--- src/rtl/accum_share_ctrl_pkg.sv ---
// Shared constants for the add/sub sharing controller and its datapath.
package accum_share_ctrl_pkg;

    localparam int W_DEF = 4;

    localparam logic MODE_ADD = 1'b0;
    localparam logic MODE_SUB = 1'b1;

    // 2'd3 is never entered; the controller decodes it as IDLE.
    localparam logic [1:0] ST_IDLE = 2'd0;
    localparam logic [1:0] ST_EXEC = 2'd1;
    localparam logic [1:0] ST_RESP = 2'd2;

endpackage

--- src/rtl/accum_share_ctrl_addsub_w.sv ---
// Purely combinational W-bit add/subtract with carry/borrow in and out.
module addsub_w
    import accum_share_ctrl_pkg::*;
#(
    parameter int W = W_DEF
) (
    input  logic [W-1:0] a,
    input  logic [W-1:0] b,
    input  logic         cin,
    input  logic         m,
    output logic [W-1:0] r,
    output logic         of
);

    logic [W:0] full;

    // One extra bit holds the carry-out (add) or the borrow (sub, bit W set when a < b + cin).
    always_comb begin
        full = '0;
        if (m == MODE_SUB)
            full = {1'b0, a} - {1'b0, b} - {{W{1'b0}}, cin};
        else
            full = {1'b0, a} + {1'b0, b} + {{W{1'b0}}, cin};
        r  = full[W-1:0];
        of = full[W];
    end

endmodule

--- src/rtl/accum_share_ctrl.sv ---
// Round-robin arbiter and sequencer sharing one add/sub unit between two requesters.
//
// state | meaning
// IDLE  | waiting for a request; req_ready asserted for the selected requester
// EXEC  | latched operands go through addsub_w, result registered
// RESP  | rsp_valid to the winner, result held until its rsp_ready
module accum_share_ctrl
    import accum_share_ctrl_pkg::*;
#(
    parameter int W     = W_DEF,
    parameter int N_REQ = 2
) (
    input  logic               Clk,
    input  logic               nReset,
    input  logic [N_REQ-1:0]   req_valid,
    output logic [N_REQ-1:0]   req_ready,
    input  logic [N_REQ*W-1:0] req_a,
    input  logic [N_REQ*W-1:0] req_b,
    input  logic [N_REQ-1:0]   req_cin,
    input  logic [N_REQ-1:0]   req_m,
    output logic [N_REQ-1:0]   rsp_valid,
    input  logic [N_REQ-1:0]   rsp_ready,
    output logic [W-1:0]       rsp_r,
    output logic               rsp_of,
    output logic               busy,
    output logic               gnt_id
);

    logic [1:0]   state;
    logic [1:0]   state_dec;
    logic         rr;
    logic         gnt_sel;
    logic         any_req;
    logic [W-1:0] op_a;
    logic [W-1:0] op_b;
    logic         op_cin;
    logic         op_m;
    logic [W-1:0] sum_r;
    logic         sum_of;

    addsub_w #(.W(W)) u_addsub (
        .a   (op_a),
        .b   (op_b),
        .cin (op_cin),
        .m   (op_m),
        .r   (sum_r),
        .of  (sum_of)
    );

    // Decode state (unused encoding behaves as IDLE) and pick the winner.
    always_comb begin
        state_dec = ST_IDLE;
        if (state == ST_EXEC || state == ST_RESP)
            state_dec = state;
        any_req = |req_valid;
        gnt_sel = 1'b0;
        if (req_valid[0] && req_valid[1])
            gnt_sel = rr;
        else if (req_valid[1])
            gnt_sel = 1'b1;
    end

    // Handshake outputs; req_ready is held off while reset is asserted.
    always_comb begin
        req_ready = '0;
        rsp_valid = '0;
        if (state_dec == ST_IDLE && any_req && !nReset)
            req_ready = gnt_sel ? 2'b10 : 2'b01;
        if (state_dec == ST_RESP)
            rsp_valid = gnt_id ? 2'b10 : 2'b01;
        busy = (state_dec != ST_IDLE);
    end

    // Sequencing, operand capture, result registration and round-robin update.
    always_ff @(posedge Clk) begin
        if (nReset) begin
            state  <= ST_IDLE;
            rr     <= 1'b0;
            gnt_id <= 1'b0;
            op_a   <= '0;
            op_b   <= '0;
            op_cin <= 1'b0;
            op_m   <= MODE_ADD;
            rsp_r  <= '0;
            rsp_of <= 1'b0;
        end else begin
            case (state_dec)
                ST_IDLE: begin
                    state <= ST_IDLE;
                    if (any_req) begin
                        gnt_id <= gnt_sel;
                        op_a   <= gnt_sel ? req_a[2*W-1:W] : req_a[W-1:0];
                        op_b   <= gnt_sel ? req_b[2*W-1:W] : req_b[W-1:0];
                        op_cin <= req_cin[gnt_sel];
                        op_m   <= req_m[gnt_sel];
                        state  <= ST_EXEC;
                    end
                end
                ST_EXEC: begin
                    rsp_r  <= sum_r;
                    rsp_of <= sum_of;
                    state  <= ST_RESP;
                end
                ST_RESP: begin
                    if (rsp_ready[gnt_id]) begin
                        rr    <= ~gnt_id;
                        state <= ST_IDLE;
                    end
                end
                default: state <= ST_IDLE;
            endcase
        end
    end

endmodule

--- config.mk ---
export PLATFORM = ihp-sg13g2
export DESIGN_NAME = accum_share_ctrl
export DESIGN_NICKNAME = d
export VERILOG_FILES = /design/src/rtl/accum_share_ctrl_pkg.sv /design/src/rtl/accum_share_ctrl_addsub_w.sv /design/src/rtl/accum_share_ctrl.sv
export SDC_FILE = /design/constraint.sdc
export NUM_CORES = 1
export LEC_CHECK = 0
export BUFFER_PORTS_ARGS = -buffer_cell sg13g2_buf_2
export CORE_MARGIN = 35
export CORE_UTILIZATION = 55
export CTS_CLUSTER_SIZE = 5
export DETAILED_ROUTE_END_ITERATION = 16
export GPL_ROUTABILITY_DRIVEN = 0
export PLACE_DENSITY = 0.81
export SYNTH_ARGS = -nofsm -noshare
export SYNTH_HDL_FRONTEND = slang
export SYNTH_SLANG_ARGS = --single-unit
--- constraint.sdc ---
create_clock -name Clk -period 2.1 [get_ports Clk]
set_input_delay 0.63 -clock Clk [delete_from_list [all_inputs] [get_ports Clk]]
set_output_delay 0.63 -clock Clk [all_outputs]
set_load 0.01 [all_outputs]
--- ihp-sg13g2_excerpts/config.mk ---
# From ihp-sg13g2/config.mk (excerpt)
# A value set with ?= is a default, which the design's own settings replace.
export DONT_USE_CELLS += \
sg13g2_lgcp_1 \
sg13g2_sighold \
sg13g2_slgcp_1 \
sg13g2_dfrbp_2
export IO_PLACER_V ?= Metal2
export IO_PLACER_H ?= Metal3
export CORE_MARGIN ?= 17.5
export PLACE_DENSITY ?= 0.65
export MIN_ROUTING_LAYER    ?= Metal2
export MAX_ROUTING_LAYER    ?= Metal5
--- ihp-sg13g2_excerpts/tech.lef ---
# From ihp-sg13g2/lef/sg13g2_tech.lef (excerpt)
LAYER Metal2
  TYPE ROUTING ;
  DIRECTION VERTICAL ;
  PITCH 0.48 ;
  WIDTH 0.20 ;
END Metal2
LAYER Metal3
  TYPE ROUTING ;
  DIRECTION HORIZONTAL ;
  PITCH 0.42 ;
  WIDTH 0.20 ;
END Metal3
LAYER Metal4
  TYPE ROUTING ;
  DIRECTION VERTICAL ;
  PITCH 0.48 ;
  WIDTH 0.20 ;
END Metal4
LAYER Metal5
  TYPE ROUTING ;
  DIRECTION HORIZONTAL ;
  PITCH 0.42 ;
  WIDTH 0.20 ;
END Metal5
# From ihp-sg13g2/lef/sg13g2_stdcell.lef (excerpt)
SITE CoreSite
  CLASS CORE ;
  SIZE 0.48 BY 3.78 ;
END CoreSite
--- ihp-sg13g2_excerpts/setRC.tcl ---
# From ihp-sg13g2/setRC.tcl (excerpt)
# kohm/um and pF/um, for estimates until the routed wires are extracted.
set_layer_rc -layer Metal2 -resistance 2.53519E-03 -capacitance 1.69121E-04
set_layer_rc -layer Metal3 -resistance 1.54329E-03 -capacitance 1.82832E-04
set_layer_rc -layer Metal4 -resistance 6.31424E-04 -capacitance 1.66454E-04
set_layer_rc -layer Metal5 -resistance 6.84051E-04 -capacitance 8.57431E-05
set_wire_rc -signal -resistance 2.07259E-03 -capacitance 1.73072E-04
set_wire_rc -clock -resistance 2.48603E-03 -capacitance 1.44812E-04
--- ihp-sg13g2_excerpts/cells.lib ---
/* Excerpt of the cell library that the flow read, with its values unchanged. It holds, for a
   selection of cell families, the type with the most total area after synthesis. Some cells of the
   worst setup path after synthesis are included. Delay tables are given for some arcs of that path,
   cut to the rows and columns near its slews and loads. Further tables are examples, with their
   first few index points only. Other cells, attributes and tables are omitted. */
/* ihp-sg13g2/lib/sg13g2_stdcell_typ_1p20V_25C.lib */
library (sg13g2_stdcell_typ_1p20V_25C) {
  delay_model : table_lookup;
  capacitive_load_unit (1,pf);
  leakage_power_unit : "1pW";
  time_unit : "1ns";
  voltage_unit : "1V";
  nom_temperature : 25;
  nom_voltage : 1.2;
  operating_conditions (sg13g2_stdcell_typ_1p20V_25C) {
    process : 1;
    temperature : 25;
    voltage : 1.2;
  }
  power_lut_template (POWER_7x7ds1) {
    variable_1 : input_transition_time;
    variable_2 : total_output_net_capacitance;
  }
  lu_table_template (TIMING_DELAY_7x7ds1) {
    variable_1 : input_net_transition;
    variable_2 : total_output_net_capacitance;
  }
  power_lut_template (passive_POWER_7x1ds1) {
    variable_1 : input_transition_time;
  }
  cell (sg13g2_a21oi_1) {
    area : 9.072;
    cell_leakage_power : 114.477;
    pin (Y) {
      direction : "output";
      function : "!((A1*A2)+B1)";
      max_capacitance : 0.3;
    }
    pin (A1) {
      direction : "input";
      capacitance : 0.00301392;
    }
    pin (A2) {
      direction : "input";
      capacitance : 0.00304949;
    }
    pin (B1) {
      direction : "input";
      capacitance : 0.00287829;
    }
  }
  cell (sg13g2_buf_1) {
    area : 7.2576;
    pin (X) {
      direction : "output";
      function : "A";
      max_capacitance : 0.3;
      timing () {
        related_pin : "A";
        timing_sense : positive_unate;
        timing_type : combinational;
        cell_fall (TIMING_DELAY_7x7ds1) {
          index_1 ("0.0186, 0.0966, 0.174");
          index_2 ("0.0234, 0.039, 0.0648");
          values ( \
            "0.107891, 0.142774, 0.200168", \
            "0.142136, 0.177085, 0.234525", \
            "0.163464, 0.198522, 0.256115" \
          );
        }
      }
    }
    pin (A) {
      direction : "input";
      capacitance : 0.00226339;
    }
  }
  cell (sg13g2_dfrbpq_1) {
    area : 48.9888;
    cell_leakage_power : 510.516;
    pin (Q) {
      direction : "output";
      function : "IQ";
      max_capacitance : 0.3;
    }
    pin (CLK) {
      direction : "input";
      capacitance : 0.00276968;
      internal_power () {
        rise_power (passive_POWER_7x1ds1) {
          index_1 ("0.0186, 0.0966, 0.174");
          values ( \
            "0.0110468, 0.0106605, 0.0106869" \
          );
        }
      }
    }
    pin (D) {
      direction : "input";
      capacitance : 0.00141962;
    }
    pin (RESET_B) {
      direction : "input";
      capacitance : 0.00508666;
    }
    ff (IQ,IQN) {
      clear : "RESET_B'";
      clocked_on : "CLK";
      next_state : "D";
    }
  }
  cell (sg13g2_mux2_1) {
    area : 18.144;
    cell_leakage_power : 246.339;
    pin (X) {
      direction : "output";
      function : "(!S*A0)+(S*A1)";
      max_capacitance : 0.3;
    }
    pin (A0) {
      direction : "input";
      capacitance : 0.00278055;
    }
    pin (A1) {
      direction : "input";
      capacitance : 0.00288461;
    }
    pin (S) {
      direction : "input";
      capacitance : 0.00505031;
    }
  }
  cell (sg13g2_nor2_1) {
    area : 7.2576;
    cell_leakage_power : 82.9235;
    pin (Y) {
      direction : "output";
      function : "!(A+B)";
      max_capacitance : 0.3;
      internal_power () {
        related_pin : "B";
        rise_power (POWER_7x7ds1) {
          index_1 ("0.0186, 0.0966, 0.174");
          index_2 ("0.001, 0.0234, 0.039");
          values ( \
            "0.00214703, 0.00254861, 0.00255102", \
            "0.00206685, 0.00230515, 0.00233929", \
            "0.00221496, 0.00228389, 0.00230219" \
          );
        }
      }
    }
    pin (A) {
      direction : "input";
      capacitance : 0.00304068;
    }
    pin (B) {
      direction : "input";
      capacitance : 0.00291906;
    }
  }
  cell (sg13g2_nor3_1) {
    area : 9.072;
    pin (Y) {
      direction : "output";
      function : "!(A+B+C)";
      max_capacitance : 0.3;
      timing () {
        related_pin : "A";
        timing_sense : negative_unate;
        timing_type : combinational;
        cell_rise (TIMING_DELAY_7x7ds1) {
          index_1 ("0.0966, 0.174, 0.3294");
          index_2 ("0.001, 0.0234, 0.039");
          values ( \
            "0.10234, 0.302984, 0.439952", \
            "0.117871, 0.324683, 0.461865", \
            "0.138629, 0.36402, 0.503558" \
          );
        }
      }
    }
    pin (A) {
      direction : "input";
      capacitance : 0.00301098;
    }
    pin (B) {
      direction : "input";
      capacitance : 0.00302226;
    }
    pin (C) {
      direction : "input";
      capacitance : 0.00289876;
    }
  }
  cell (sg13g2_o21ai_1) {
    area : 9.072;
    cell_leakage_power : 126.64;
    pin (Y) {
      direction : "output";
      function : "!((A1+A2)*B1)";
      max_capacitance : 0.3;
    }
    pin (A1) {
      direction : "input";
      capacitance : 0.00337155;
    }
    pin (A2) {
      direction : "input";
      capacitance : 0.0033406;
    }
    pin (B1) {
      direction : "input";
      capacitance : 0.00320963;
    }
  }
}
# --- Yosys cells after proc, flatten, opt, wreduce, memory -nomap -nowiden ---
# Index checks and enable logic that the tools add are counted.
# W data, S select, Z words.
totals:
  output_inout_bits: 11
  ff_bits: 19
  input_bits: 26
classes:
  n_mux: 19
  order_cmp: 2
  reduce_logical: 10
  addsub: 4
  bitwise: 1
  eq_ne: 5
ops:
  columns: ["cell", "count"]
  rows:
  - ["$mux W2", 6]
  - ["$mux W1", 9]
  - ["$mux W4", 2]
  - ["$pmux W2 S3", 1]
  - ["$add A4 B4 Y5", 1]
  - ["$add A5 B1 Y5", 1]
  - ["$mux W5", 1]
  - ["$sub A4 B4 Y5", 1]
  - ["$sub A5 B1 Y5", 1]
  - ["$eq A2 B1 Y1 const B", 2]
  - ["$eq A2 B2 Y1 const B", 2]
  - ["$lt A1 B2 Y1 const B", 2]
  - ["$reduce_and A2 Y1", 2]
  - ["$logic_and A1 B1 Y1", 3]
  - ["$logic_not A2 Y1", 1]
  - ["$ne A2 B1 Y1 const B", 1]
  - ["$reduce_bool A2 Y1", 1]
  - ["$reduce_or A2 Y1", 1]
  - ["$logic_not A1 Y1", 1]
  - ["$logic_or A1 B1 Y1", 1]
  - ["$not A1 Y1", 1]

# --- Depth between registers and ports, before layout ---
depth:
  ltp_word: 7
  depth_mapped: 7
  ltp_nobuf: 6

# --- Hierarchy ---
# Synthesis repeated with hierarchy kept, for this count alone.
hier_totals:
  hier_cells: 175
  hier_area_um2: 2507.4
by_module_without_submodules:
  columns: ["mod", "area_each_um2", "seq_area_each_um2", "cells_each", "instances"]
  rows:
  - ["accum_share_ctrl", 1965.0, 930.8, 124, 1]
  - ["addsub_w", 542.4, 0.0, 51, 1]

# --- Worst setup path after synthesis ---
# No wires, ideal clock.
synth_path:
  kind: "input -> output"
  start: "in nReset"
  end: "out req_ready[1]"
  arrival_ps: 1143
  required_ps: 1470
  path_slack_ps: 327
  cell_stages: 3
  path_cell_list: "buf_1 -> buf_1 -> nor3_1"
synth_between:
  elab_chain_cells: 3
synth_lines:
  columns: ["element", "line", "rtl"]
  rows:
  - ["from (decl)", "accum_share_ctrl.sv:14", "input logic nReset,"]
  - ["$logic_not A1 Y1", "accum_share_ctrl.sv:67", "if (state_dec == ST_IDLE && any_req && !nReset)"]
  - ["$logic_and A1 B1 Y1", "accum_share_ctrl.sv:67", null]
  - ["$mux W2", "accum_share_ctrl.sv:67", null]
  - ["to (decl)", "accum_share_ctrl.sv:16", "output logic [N_REQ-1:0] req_ready,"]
# No other way between the ends.

# --- Worst setup path in the final report ---
layout_path:
  start: "in req_valid[1]"
  end: "out req_ready[0]"
layout_between:
  elab_chain_cells: 4
  word_cells_on_any_way: 8
  cone_classes: "mux (4); reduce/logical (4)"
layout_lines:
  columns: ["element", "line", "rtl"]
  rows:
  - ["from (decl)", "accum_share_ctrl.sv:15", "input logic [N_REQ-1:0] req_valid,"]
  - ["$mux W1, or another cell as far along", "accum_share_ctrl.sv:59", "else if (req_valid[1])"]
  - ["$mux W1 / $logic_and A1 B1 Y1 (equally long branches)", "accum_share_ctrl.sv:57, accum_share_ctrl.sv:67", null]
  - ["$mux W2 / $logic_and A1 B1 Y1 (equally long branches)", "accum_share_ctrl.sv:68, accum_share_ctrl.sv:67", null]
  - ["$mux W2 (*)", "accum_share_ctrl.sv:67", null]
# Every way passes the cells marked *; elsewhere a longest branch is shown, timed or not.

# --- The excerpt's cells in the synthesized netlist ---
synth_cells_by_type:
  columns: ["cell_type", "count", "total_area_um2"]
  rows:
  - ["dfrbpq_1", 19, 930.8]
  - ["nor2_1", 32, 232.2]
  - ["mux2_1", 11, 199.6]
  - ["a21oi_1", 10, 90.7]
  - ["o21ai_1", 10, 90.7]
  - ["nor3_1", 5, 45.4]
  - ["buf_1", 2, 14.5]
  - ["other types (24)", 64, 738.4]
  - ["all cells", 153, 2342.3]

# --- Cell delays on the worst setup path before layout ---
# No wires, ideal clock.
synth_launch:
  kind: "input -> output"
  port_arrival_ns: 0.6300
synth_path_arcs:
  columns: ["cell_type", "arc", "edges", "in_slew_ns", "fanout", "output_load_pF", "cell_delay_ns", "t_out_ns"]
  rows:
  - ["buf_1", "A->X", "fall->fall", 0.0000, 10, 0.0378, 0.1319, 0.7619]
  - ["buf_1", "A->X", "fall->fall", 0.1226, 10, 0.0412, 0.1891, 0.9510]
  - ["nor3_1", "A->Y", "fall->rise", 0.1335, 1, 0.0100, 0.1915, 1.1426]
synth_path_end:
  arrival_ns: 1.1426
  required_ns: 1.4700
  path_slack_ns: 0.3274

==> metrics.yaml <==
pin_count_of_the_biggest_net_entering_global_routing: 9
layout_common_cells: "sg13g2_buf_2 (41), sg13g2_nor2_1 (32), sg13g2_dfrbpq_1 (19), sg13g2_tiehi (19), sg13g2_mux2_1 (11)"
ys_seq_area_share_pct: 39.7
antenna_found_initial: 0
dpl.cell_count: 210
worst_hold_path_type: "reg2reg"
grt_setup_unrepaired: "no"
grt_pass1_wl_um: 7780
count_of_placed_standard_cells_in_the_final_layout_fillers_left_out: 216
status: "finished, final reports clean"
drt-pass1-iter-count: 4
setup_viol: 0
synthesis.area_per_instance_um2: 15.3
worst-endpoint-required_ns: 1.47
vias: 1159
synth.yosys.warnings: 1
floorplan.rows: 16
placement.io_buffers: 36
drt_iter0_drc: 58
cts_inserted_buffers: 5
clock-skew-final_ns: 0.00503
cell_area_after_technology_mapping_um2: 2340
synth-main-ff-cell: "sg13g2_dfrbpq_1"
report.final.hold_viol_count: 0
floorplan.die.width_um: 135
max-slew-margin-rel_pct: 91.3
timing_worst_slew_pin_value_ns: 0.218
clock_root_cell: "sg13g2_buf_2"
grt_remaining_overflow: 0
full_die_area_um2: 18300
first_global_vias: 1253
timing.max_cap.violations: 0
antenna_violating_nets_post_route: 0
clk_pin_slew_worst_paths_ns: 0.05
clk_path_buf_depth: 2
post_drt_via_cell_ratio: 5.37
die_y_um: 135
clock_tree.htree_level_count: 2
num_io_pins: 37
timing_worst_setup_path_type: "in2out"
grt_usage_pct: 3.88
layout-drive-gt1-share_pct: 25.5
cts_hold_buffers: 0
post_cts_resized: 0
synth_cell_types: 31
clkSinkCount: 19
peakVddDrop_uv: 2290
yosys_register_bits: 19
detail_route.wirelength_um: 4940
tritoncts: "done"
netlist_instances: 153
tns_ns: 0
timing.fmax_ghz: 0.548
cp_data_arrival_time_ns: 1.20
crit_path_start_kind: "input pin"
power.leakage_nw: 83.9
shortest_clock_period_the_worst_path_allows_after_layout_ns: 1.83
timing.final.max_slew_violations: 0
crit_path_max_fanout: 7
source_to_sink_clock_delay_at_the_later_pin_of_the_worst_skew_pair_ns: 0.19
core_area_um2: 3920
finalCritPeriodShare_pct: 86.9
setup.worst_path.end_class: "output port"
floorplan.initialDensity_pct: 59.8
syn2layout_area_growth_pct: 20.9
power_density_over_cell_area_nw_per_um2: 331
most_common_cell_after_layout_fill_and_taps_aside: "sg13g2_buf_2"
detail_route.drc_violations: 0
taps: 0
cts_setup_buffers: 0
drv_fanout: 0
wl_per_cell_um: 22.9
hpwl_um: 4220
num_antenna_cells: 0
finalNetCount: 243
[where the power goes]
part	switching (mW)	total [mW]	internal (mW)
clock	0.0748	0.124	0.0487
sequential	0.0326	0.575	0.543
combinational	0.121	0.238	0.116
[sequential cells by signal, indices dropped and copies added (netlist names)]
| register | cells |
|---|---|
| op_m | 1 |
| gnt_id | 1 |
| op_a | 4 |
| op_b | 4 |
| op_cin | 1 |
| rr | 1 |
| rsp_of | 1 |
| rsp_r | 4 |
| state | 2 |
[cell usage after synthesis, types with 2 or more instances]
library cell / n / share of area [%]
sg13g2_nor2_1: 32 / 9.9
sg13g2_dfrbpq_1: 19 / 40
sg13g2_mux2_1: 11 / 8.5
sg13g2_a21oi_1: 10 / 3.9
sg13g2_o21ai_1: 10 / 3.9
sg13g2_nand2_1: 7 / 2.2
sg13g2_nor3_2: 7 / 4.9
sg13g2_nor2b_1: 6 / 2.3
sg13g2_nor3_1: 5 / 1.9
sg13g2_a21o_1: 4 / 2.2
sg13g2_inv_1: 4 / 0.93
sg13g2_nand2b_1: 4 / 1.5
sg13g2_xnor2_1: 4 / 2.5
sg13g2_nand3_1: 3 / 1.2
sg13g2_or2_1: 3 / 1.2
sg13g2_xor2_1: 3 / 1.9
sg13g2_a21oi_2: 2 / 1.2
sg13g2_a22oi_1: 2 / 0.93
sg13g2_and2_1: 2 / 0.77
sg13g2_buf_1: 2 / 0.62
sg13g2_buf_8: 2 / 2.0
sg13g2_nor2b_2: 2 / 1.1
[metrics by stage]
stage	util [%]	instance area (um^2)	setup slack (ns)	total power, mW	hold slack [ns]
after global routing	72.3	2830	0.211	0.990	0.321
after CTS	72.3	2830	0.273	0.943	0.307
final	72.3	2830	0.275	0.937	0.303
after global placement	71.0	2780	0.315	0.807	0.286
after floorplan	-	2470	0.327	0.757	0.294
after detailed placement	71.0	2780	0.274	0.821	0.290
[critical path, stage by stage]
cell	delay [ns]
sg13g2_buf_2	0.06
sg13g2_inv_1	0.04
sg13g2_a21o_2	0.18
sg13g2_nor2_1	0.09
sg13g2_and2_1	0.11
sg13g2_buf_2	0.09
[logic make-up after synthesis]
group,count (synthesis),share of synthesized area (%)
xor+xnor,7,4.34
flops,19,39.7
buf+inv,10,4.65
mux,11,8.52
other cells,1,0.310
compound gates,30,13.3
simple gates,75,29.1
[final timing paths]
path                      endpoint  slack [ns]                   from  cells after the start
max                   req_ready[0]        0.27           req_valid[1]                      6
min          rsp_r[1]$_SDFFE_PP0P_        0.30  rsp_r[1]$_SDFFE_PP0P_                      2
max reg2reg  rsp_r[2]$_SDFFE_PP0P_        0.97    op_cin$_SDFFE_PP0P_                      6
min reg2reg  rsp_r[1]$_SDFFE_PP0P_        0.30  rsp_r[1]$_SDFFE_PP0P_                      2
[layer usage]
| layer | part of all wire [%] | vias up | track usage (%) | routed length (um) |
|---|---|---|---|---|
| Metal5 | 0 | - | 0 | 0 |
| Metal4 | 1.5 | 0 | 0 | 73 |
| Metal3 | 40 | 35 | 6.02 | 2000 |
| Metal2 | 58 | 486 | 9.90 | 2870 |
| Metal1 | - | 638 | - | - |
[cell type report]
class / instances / area, um^2
Sequential cell: 19 / 931
Clock buffer: 5 / 45.4
Clock inverter: 1 / 5.44
Multi-Input combinational cell: 123 / 1300
Fill cell: 187 / 1090
Timing Repair Buffer: 44 / 385
Tie cell: 19 / 138
Inverter: 5 / 32.7
No activity file was read; power rests on OpenSTA's default activity.
